### config.mk
export PLATFORM = asap7
export DESIGN_NAME = img_mem_arbiter
export DESIGN_NICKNAME = d
export VERILOG_FILES = /design/src/rtl/img_mem_arbiter.sv
export SDC_FILE = /design/constraint.sdc
export NUM_CORES = 1
export LEC_CHECK = 0
export BUFFER_PORTS_ARGS = -buffer_cell BUFx2_ASAP7_75t_R
export CAP_MARGIN = 20
export CORE_ASPECT_RATIO = 0.9
export CORE_MARGIN = 2.5
export CORE_UTILIZATION = 52
export CORNER = TC
export DETAILED_ROUTE_END_ITERATION = 12
export PLACE_DENSITY_LB_ADDON = 0.08
export SLEW_MARGIN = 20
export SYNTH_ARGS = -nofsm -noshare
export SYNTH_HDL_FRONTEND = slang
export SYNTH_SLANG_ARGS = --single-unit
### constraint.sdc
# times in ps, capacitances in fF
create_clock -name clk -period 410 [get_ports clk]
set_clock_uncertainty 20 [all_clocks]
set_input_delay 41 -clock clk [delete_from_list [all_inputs] [get_ports clk]]
set_output_delay 41 -clock clk [all_outputs]
set_load 3 [all_outputs]
### src/rtl/img_mem_arbiter.sv
// Round-robin arbiter sharing one single-port image memory between the pixel
// engine (port 0) and the host/readout port (port 1), with a bounded ownership lock.
module img_mem_arbiter #(
  parameter int ADDR_W   = 14,
  parameter int DATA_W   = 8,
  parameter int MAX_LOCK = 8
) (
  input  logic              clk,
  input  logic              reset,
  input  logic              req0,
  input  logic              req1,
  input  logic              we0,
  input  logic              we1,
  input  logic [ADDR_W-1:0] addr0,
  input  logic [ADDR_W-1:0] addr1,
  input  logic [DATA_W-1:0] wdata0,
  input  logic [DATA_W-1:0] wdata1,
  input  logic              lock0,
  input  logic              lock1,
  output logic              gnt0,
  output logic              gnt1,
  output logic              rvalid0,
  output logic              rvalid1,
  output logic [DATA_W-1:0] rdata0,
  output logic [DATA_W-1:0] rdata1,
  output logic              mem_wr,
  output logic [ADDR_W-1:0] mem_addr,
  output logic [DATA_W-1:0] mem_wdata,
  input  logic [DATA_W-1:0] mem_rdata,
  output logic [15:0]       stall_cnt0,
  output logic [15:0]       stall_cnt1
);

  // Handshake: reqN is a valid that stays high until gntN; an access transfers
  // in the cycle where reqN and gntN are both high. gntN acts as the ready.

  logic              owner;
  logic [3:0]        lock_cnt;
  logic [15:0]       stall0_q;
  logic [15:0]       stall1_q;

  logic              both;
  logic              lock_own;
  logic              keep_owner;
  logic              any_gnt;
  logic              g_we;
  logic [ADDR_W-1:0] g_addr;
  logic [DATA_W-1:0] g_wdata;
  logic              relock;

  always_comb begin
    both       = req0 & req1;
    lock_own   = owner ? lock1 : lock0;
    keep_owner = lock_own && (int'(lock_cnt) < MAX_LOCK);
    gnt0       = 1'b0;
    gnt1       = 1'b0;
    if (!reset) begin
      if (both) begin
        // Under contention the owner keeps the memory only while its lock budget lasts.
        gnt0 = keep_owner ? ~owner : owner;
        gnt1 = keep_owner ?  owner : ~owner;
      end else begin
        gnt0 = req0;
        gnt1 = req1;
      end
    end
  end

  always_comb begin
    any_gnt = gnt0 | gnt1;
    g_we    = gnt1 ? we1    : we0;
    g_addr  = gnt1 ? addr1  : addr0;
    g_wdata = gnt1 ? wdata1 : wdata0;
    relock  = any_gnt && both && lock_own && (gnt1 == owner);
  end

  assign rdata0     = mem_rdata;
  assign rdata1     = mem_rdata;
  assign stall_cnt0 = stall0_q;
  assign stall_cnt1 = stall1_q;

  always_ff @(posedge clk) begin
    if (reset) begin
      mem_wr    <= 1'b0;
      mem_addr  <= '0;
      mem_wdata <= '0;
      rvalid0   <= 1'b0;
      rvalid1   <= 1'b0;
      owner     <= 1'b1;
      lock_cnt  <= 4'd0;
      stall0_q  <= 16'd0;
      stall1_q  <= 16'd0;
    end else begin
      mem_wr  <= any_gnt & g_we;
      rvalid0 <= gnt0 & ~we0;
      rvalid1 <= gnt1 & ~we1;
      if (any_gnt) begin
        mem_addr <= g_addr;
        owner    <= gnt1;
        if (g_we) mem_wdata <= g_wdata;
      end
      lock_cnt <= relock ? 4'(lock_cnt + 4'd1) : 4'd0;
      if (req0 && !gnt0 && stall0_q != 16'hFFFF) stall0_q <= 16'(stall0_q + 16'd1);
      if (req1 && !gnt1 && stall1_q != 16'hFFFF) stall1_q <= 16'(stall1_q + 16'd1);
    end
  end

endmodule

# Yosys cells after proc, flatten, opt, wreduce, memory -nomap -nowiden
# Cells that the tools add are included.
[totals]
word_cells = 47
input_bits = 60
ff_bits = 62
[classes]
eq_ne = 3
n_reduce_logical = 12
muxes = 10
bitwise_logic = 9
add_sub_neg = 3
n_lt_le_gt_ge = 1
[op_table]
columns = ["cell", "count"]
rows = [
  ["$add A16 B1 Y16 const B", 2],
  ["$ne A16 B16 Y1 const B", 2],
  ["$mux W14", 1],
  ["$logic_and A1 B1 Y1", 8],
  ["$mux W1", 8],
  ["$mux W8", 1],
  ["$add A4 B1 Y4 const B", 1],
  ["$and A1 B1 Y1", 4],
  ["$lt A4 B4 Y1 const B", 1],
  ["$not A1 Y1", 4],
  ["$logic_not A1 Y1", 2],
  ["$reduce_and A2 Y1", 1],
  ["$reduce_or A2 Y1", 1],
  ["$eq A1 B1 Y1", 1],
  ["$or A1 B1 Y1", 1],
]

# Logic depth before layout (Yosys ltp)
# Gate-level depths: netlist (run 1).
[depth]
depth_word = 11
mapped_depth = 7
depth_no_buf = 5

# Worst setup path after synthesis (run 1)
# No wires, ideal clock.
[synth_timing]
path_type = "register to register"
start = "register stall0_q[1] (netlist: stall_cnt0[1])"
end = "register stall0_q[13] (netlist: stall_cnt0[13])"
path_buffers = 0
stages_incl_launch_ff = 6
setup_ps = 20.2
t_arrival_ps = 259.9
slack_ps = 109.9
path_cell_list = "DFFHQNx1 OR4x2 OR5x1 AOI211x1 AO31x2 AND3x2"
[synth_via]
elab_chain_cells = 2
[synth_lines]
columns = ["element", "line", "rtl"]
rows = [
  ["from (decl)", "39", "logic [15:0] stall0_q;"],
  ["from (signal assigned)", "103", "if (req0 && !gnt0 && stall0_q != 16'hFFFF) stall0_q <= 16'(stall0_q + 16'd1);"],
  ["branches (longest 2 deep; another with $add A16 B1 Y16)", "-", ""],
]
# Several ways; the timed one is not identified.
# A chain may end at the register's enable or synchronous reset.

# Final worst setup path (run 1)
[layout_timing]
start = "register lock_cnt[3]"
end = "output port gnt1"
[layout_via]
elab_chain_cells = 5
[layout_lines]
columns = ["element", "line", "rtl"]
rows = [
  ["from (decl)", "38", "logic [3:0] lock_cnt;"],
  ["from (signal assigned)", "102", "lock_cnt <= relock ? 4'(lock_cnt + 4'd1) : 4'd0;"],
  ["$lt A4 B4 Y1", "54", "keep_owner = lock_own && (int'(lock_cnt) < MAX_LOCK);"],
  ["$logic_and A1 B1 Y1", "54", ""],
  ["$mux W1", "61", "gnt1 = keep_owner ? owner : ~owner;"],
  ["$mux W1", "58", "if (both) begin"],
  ["$mux W1", "57", "if (!reset) begin"],
  ["to (decl)", "21", "output logic gnt1,"],
]
# Every way passes these cells.

==> tab_implementation.tex, run 1 <==
\begin{tabular}{lr}
\hline
Metric & Value \\
\hline
\multicolumn{2}{l}{\textbf{Detailed routing}} \\
M3 wire len & around 500 um \\
Vias per std cell & just under 7 \\
Total length of routed wires & 1210 um \\
Router iterations before antenna repair & 4 \\
Wirelength per Cell & 2.06 um \\
Antenna viol nets, final & 0 \\
Via Count & 4011 \\
DRC violation total after the first TritonRoute iteration & 96 \\
DRC violations left & 0 \\
M4 wire length & around 150 um \\
M2 Wirelength & 466 um \\
\multicolumn{2}{l}{\textbf{Clock tree}} \\
Number of buffers created by CTS & 9 \\
Maximum buffer depth of the clock tree & 2 \\
Sink count of the clock tree & 62 \\
CTS-repair resized insts & 0 \\
Clk pin slew, worst setup/hold paths & 31 ps \\
Clock latency reported for the late side of the worst-skew pair & 62 ps \\
Clock tree from TritonCTS & built \\
\# hold bufs at CTS & 15 \\
Clock root buffer master & BUFx2 \\
H-tree depth reported by CTS & 3 \\
Count of buffers added by post-CTS timing repair for setup & 0 \\
\multicolumn{2}{l}{\textbf{Min path}} \\
Hold path endpoint & mem\_wdata[5] \\
Worst Hold Launch & wdata0[5] \\
Hold Crit Class & in2reg \\
Cell depth of the worst min-delay path & 4 \\
\multicolumn{2}{l}{\textbf{Floorplan}} \\
Count of pins on the block boundary & between 100 and 150 \\
Core Rows & 33 \\
Die Height & between 10 and 15 um \\
Std-Cell Core Area & 90.9 um\^{}2 \\
Initial Utilization & 0.542 \\
Die span in x & about 15 um \\
Floorplan die area & about 220 um\^{}2 \\
\multicolumn{2}{l}{\textbf{Place}} \\
Minimum setup slack after placement & between 80 and 90 ps \\
Cell area after placement & 57.0 um\^{}2 \\
Final Wtd Congestion & $\sim$0.53 \\
Port Buffers & 110 \\
Placed wire-length estimate & 920 um \\
\multicolumn{2}{l}{\textbf{STA}} \\
Final setup violation count & 0 \\
Final setup TNS & 0 ps \\
Max Clock Freq & 2710 MHz \\
Final worst path period need & 369 ps \\
Hold violation total from the final report & 0 \\
Rel. slew slack & 0.529 \\
Final WS setup & 41.3 ps \\
Number of max-slew violations in the final report & 0 \\
Actual slew at the worst max-slew pin & between 150 and 200 ps \\
Period utilisation layout & 0.899 \\
RSZ-0062 raised after global routing & no \\
\multicolumn{2}{l}{\textbf{Final layout}} \\
Share of final-layout standard cells stronger than drive strength 1 & 0.441 \\
Number of diodes & 0 \\
Area grow syn2layout & 21.0\% \\
Most common cell after layout, fill and taps aside & BUFx2 \\
Final net count & $\sim$580 \\
Most frequent cells in the layout & 139 x BUFx2, 68 x INVx1, 62 x DFFHQNx1 \\
Post-route cell area & roughly 60 um\^{}2 \\
Filler Cell Count & 554 \\
\multicolumn{2}{l}{\textbf{Power}} \\
Leak Pwr & 53.1 nW \\
Power density of the placed cells & 6240 nW/um\^{}2 \\
Max IR drop VDD & 2.08 mV \\
Post-route total power & 372 uW \\
\multicolumn{2}{l}{\textbf{Global routing}} \\
Grt total ovfl & 0 \\
Global-route wire length before repair & about 1800 um \\
Largest net degree at the start of global routing & 27 \\
GR Util All Layers & 0.0654 \\
Vias in the first global route & roughly 3.7k \\
\multicolumn{2}{l}{\textbf{Logic synthesis}} \\
Count of state elements after synthesis & 62 \\
Top post-synthesis cells by area & DFFHQNx1 37\%, OA21x2 10\%, OR3x1 6.6\%, INVx1 6.0\%, BUFx2 5.0\% \\
Gate Count Post-Synth & 408 \\
Syn Std Cell Area & 49.3 um\^{}2 \\
Fraction of the yosys area taken by sequential cells & 0.367 \\
Number of nets in the synthesized netlist & 468 \\
Total of warnings raised by yosys & 1 \\
Post-synth top area share & 0.367 \\
Avg Synthesized Cell Area & roughly 0.12 um\^{}2 \\
Largest area contributor in the netlist & DFFHQNx1 \\
Distinct cell type count after synthesis & 31 \\
\multicolumn{2}{l}{\textbf{Worst setup path}} \\
Crit Path Category & reg2out \\
CP arrival & 308 ps \\
Worst flop-to-flop path endpoint & stall\_cnt1[1] \\
Critical-path cell list & AND3x1 > OA21x2 > NOR2x2 > BUFx2 \\
Type of origin of the critical path & flip-flop \\
Internal reg-to-reg setup slack & around 77 ps \\
Critical-path cell with the highest stage delay & DFFHQNx1 \\
Cell type group with the largest total delay on the critical path & simple AND/OR/NAND/NOR gates \\
Worst-case reg-to-reg path depth & 6 \\
Reg-to-Reg Start & stall\_cnt1[5] \\
Buffering stage count on the worst path with inverters included & 1 \\
Worst Path Required & 349 ps \\
Type of destination of the critical path & primary output \\
Longest individual stage delay on the worst path & 68 ps \\
Critical path peak fanout & 26 \\
\multicolumn{2}{l}{\textbf{Run}} \\
Number of max-capacitance violations reported & 0 \\
\multicolumn{2}{l}{\textbf{Status}} \\
Result of the run & completed \\
\hline
\end{tabular}
## area by class of cell
cell class,instances,area (um^2),share of cell area
flip-flops and latches,62,18.1,0.303
clock buffers,14,1.33,0.0222
well taps,66,1.92,0.0323
repair buffers,134,9.86,0.165
multi-input cells,240,25.4,0.426
inverters,69,3.03,0.0509
## through the flow
step | util | instances | hold WS [ps]
after floorplan | - | 408 | 28.1
after global placement | 0.627 | 553 | 35.8
after detailed placement | 0.627 | 553 | 37.4
after CTS | 0.653 | 582 | 0.0900
after global routing | 0.656 | 585 | 1.25
final | 0.656 | 585 | 5.59
## worst register-to-register path, delay by kind of cell (launching register included)
family                 cells  stage delay (ps)
flip-flops                 1               71
AO/OA/AOI/OAI              2               96
AND/OR/NAND/NOR            3               94
buffers and inverters      1               48
## cell families (layout without fill, tap and decap cells)
group           Yosys count  after routing  share of synthesized area
simple gates            124            124                      0.238
compound gates          115            115                      0.275
buf+inv                 106            217                      0.117
flops                    62             62                      0.367
xor+xnor                  1              1                    0.00326
## per-layer routing
layer / part of all wire / vias to the layer above / track usage
M1: - / 1607 / -
M2: 0.39 / 2054 / 0.146
M3: 0.42 / 257 / 0.114
M4: 0.13 / 84 / 0.0358
M5: 0.070 / 9 / 0.0253
M6: 0.00083 / 0 / 0.00113
M7: 0 / - / 0
## cells in the mapped netlist
master and instances:
AND2x2 7, AND4x1 3, AOI21x1 11, OA211x2 3
AND3x1 19, OAI21x1 10, NOR2x2 2, AND3x2 3
OA21x2 50, BUFx3 3, AO31x2 6, INVx1 68
OA221x2 1, NAND2x1 9, OR5x2 1, INVx2 1
AND5x1 4, OR5x1 4, OR2x2 3, XOR2x2 1
OR4x2 3, AO21x1 22, AO221x1 2, NOR2x1 12
OR4x1 16, OR3x1 37, AOI211x1 9, BUFx2 34
NOR3x1 1, AOI221x1 1, DFFHQNx1 62
## state kept, by name, summed over array words and instances (netlist names)
name / count
stall_cnt0: 16
stall_cnt1: 16
mem_addr: 14
mem_wdata: 8
lock_cnt: 4
mem_wr: 1
owner: 1
rvalid0: 1
rvalid1: 1
## worst max-delay path by stage
stage,start,end,cells past startpoint
floorplan,stall_cnt0[1],stall_cnt0[13],5
global placement,stall_cnt1[2],stall_cnt1[1],6
detailed placement,stall_cnt1[2],stall_cnt1[1],6
CTS,lock_cnt[3],gnt1,4
global route,owner,gnt1,4
finish,lock_cnt[3],gnt1,4
## power by group
| group | switching (mW) | internal [mW] |
|---|---|---|
| clock | 0.0603 | 0.0514 |
| combinational | 0.0380 | 0.0331 |
| sequential | 0.00323 | 0.186 |
No activity file was read; power rests on OpenSTA's default activity.
==> inputs of run 2 (changes only) <==
- CORE_ASPECT_RATIO: 0.9 -> 0.6
==> run 2 against run 1 <==
- register-to-register slack lost 11 ps
- global-route usage increased by 0.13 points
- sequential power about the same
- non-clock buffer count fell by 7
- total power is 3.7% higher
==> tab_implementation.tex, run 2 (synthesis results as in run 1) <==
\begin{tabular}{lr}
\hline
Metric & Value \\
\hline
\multicolumn{2}{l}{\textbf{Place}} \\
Port Buffers & 110 \\
Placed wire-length estimate & 951 um \\
Cell Count Post-Placement & 540 \\
Final Wtd Congestion & 0.558 \\
\multicolumn{2}{l}{\textbf{Detailed routing}} \\
DRC violation total after the first TritonRoute iteration & around 130 \\
Router iterations before antenna repair & 4 \\
Wirelength per Cell & 2.16 um \\
Via Count & roughly 4k \\
Total length of routed wires & 1230 um \\
Antenna viol nets, final & 0 \\
DRC violations left & 0 \\
Vias per std cell & 7.04 \\
\multicolumn{2}{l}{\textbf{Global routing}} \\
Global routing M3 resource utilization & 0.104 \\
GR Util All Layers & 0.0666 \\
Largest net degree at the start of global routing & 27 \\
M2 Track Usage GR & 0.142 \\
Vias in the first global route & 3614 \\
Global-route wire length before repair & about 1800 um \\
GR Util M4 & 0.0612 \\
Layer carrying the most global-route usage & M2 \\
Grt total ovfl & 0 \\
\multicolumn{2}{l}{\textbf{STA}} \\
Actual slew at the worst max-slew pin & 168 ps \\
RSZ-0062 raised after global routing & no \\
Final setup violation count & 0 \\
Max Clock Freq & between 2000 and 3000 MHz \\
Final setup TNS & 0 ps \\
Hold violation total from the final report & 0 \\
Final worst path period need & 371 ps \\
Number of max-slew violations in the final report & 0 \\
Period utilisation layout & 0.906 \\
Rel. slew slack & 0.474 \\
\multicolumn{2}{l}{\textbf{Clock tree}} \\
Maximum buffer depth of the clock tree & 2 \\
Clock latency reported for the late side of the worst-skew pair & 61 ps \\
Clk pin slew, worst setup/hold paths & 20 ps \\
CTS-repair resized insts & 0 \\
Sink count of the clock tree & 62 \\
Clock tree from TritonCTS & built \\
Number of buffers created by CTS & 9 \\
H-tree depth reported by CTS & 3 \\
Clock root buffer master & BUFx4 \\
\multicolumn{2}{l}{\textbf{Power}} \\
Max IR drop VDD & 2.01 mV \\
Power density of the placed cells & 6540 nW/um\^{}2 \\
Post-route total power & 386 uW \\
Leak Pwr & around 53 nW \\
\multicolumn{2}{l}{\textbf{Worst setup path}} \\
Critical path peak fanout & 26 \\
Worst Path Required & 349 ps \\
Launching element of the worst setup path & owner \\
Crit Path Category & reg2out \\
Type of destination of the critical path & primary output \\
Type of origin of the critical path & flip-flop \\
Reg-to-Reg Start & stall\_cnt1[2] \\
CP arrival & about 310 ps \\
\multicolumn{2}{l}{\textbf{Floorplan}} \\
Die Height & 12.5 um \\
Core Rows & 27 \\
Std-Cell Core Area & 90.9 um\^{}2 \\
Count of pins on the block boundary & 135 \\
Floorplan die area & 220 um\^{}2 \\
Die span in x & 17.6 um \\
Initial Utilization & 0.542 \\
\multicolumn{2}{l}{\textbf{Status}} \\
Result of the run & completed \\
\multicolumn{2}{l}{\textbf{Final layout}} \\
Most frequent cells in the layout & 125 x BUFx2, 68 x INVx1, 62 x DFFHQNx1 \\
Area of the multi-input gates & 25.4 um\^{}2 \\
Area grow syn2layout & 19.8\% \\
Final net count & roughly 570 \\
Number of diodes & 0 \\
Filler Cell Count & between 400 and 500 \\
Share of final-layout standard cells stronger than drive strength 1 & 0.435 \\
Storage cell area & 18.1 um\^{}2 \\
Post-route non-filler standard cell count & approximately 570 \\
Most common cell after layout, fill and taps aside & BUFx2 \\
\multicolumn{2}{l}{\textbf{Min path}} \\
Worst Hold Launch & addr0[1] \\
Hold Crit Class & in2reg \\
\multicolumn{2}{l}{\textbf{Run}} \\
Number of max-capacitance violations reported & 0 \\
\hline
\end{tabular}
[run 2: cell count changes in the layout (fill, tap and decap cells not counted), sizes merged]
cell  delta
BUF      -6
[run 2: final timing paths]
path                         end  slack, ps  cells after the start
hold reg to reg   stall_cnt1[11]         36                      1
hold / removal       mem_addr[1]          4                      3
setup / recovery            gnt1         39                      4
setup reg to reg   stall_cnt1[9]         66                      5
[run 2: critical path: stages (launching register included)]
cell and delay [ps]:
DFFHQNx1 67, AND3x1 47, OA21x2 36, NOR2x2 44
BUFx2 46
[run 2: report_power, final]
part | switching [mW] | internal (mW) | total, mW
Clock | 0.0600 | 0.0654 | 0.125
Combinational | 0.0381 | 0.0321 | 0.0702
Sequential | 0.00335 | 0.187 | 0.190
Total | 0.101 | 0.284 | 0.386
[run 2: final cells by class]
class	count	share of cell area
Clock buffer	15	0.0267
Sequential cell	62	0.306
Multi-Input combinational cell	240	0.431
Inverter	69	0.0514
Tap cell	54	0.0267
Timing Repair Buffer	127	0.158
[run 2: layer usage]
metal  part of all wire  routed length (um)
M4                 0.17                 214
M7                    0                   0
M6                    0                   0
M3                 0.38                 460
M2                 0.39                 481
M5                0.056                  69
[run 2: timing repair]
action                                 in CTS  in global routing
hold buffers                                5                  7
endpoints found under the hold margin       5                  7
setup buffers                               0                  0
[run 2: through the flow]
step                      worst slack [ps]  instance area (um^2)  hold WS, ps  utilization
after global routing                  30.4                  59.0       0.0386        0.649
final                                 38.7                  59.0         3.58        0.649
after detailed placement              58.1                  56.6         37.1        0.622
after CTS                             41.7                  58.5         1.87        0.643
after floorplan                        110                  49.3         28.1            -
after global placement                63.1                  56.6         37.0        0.622
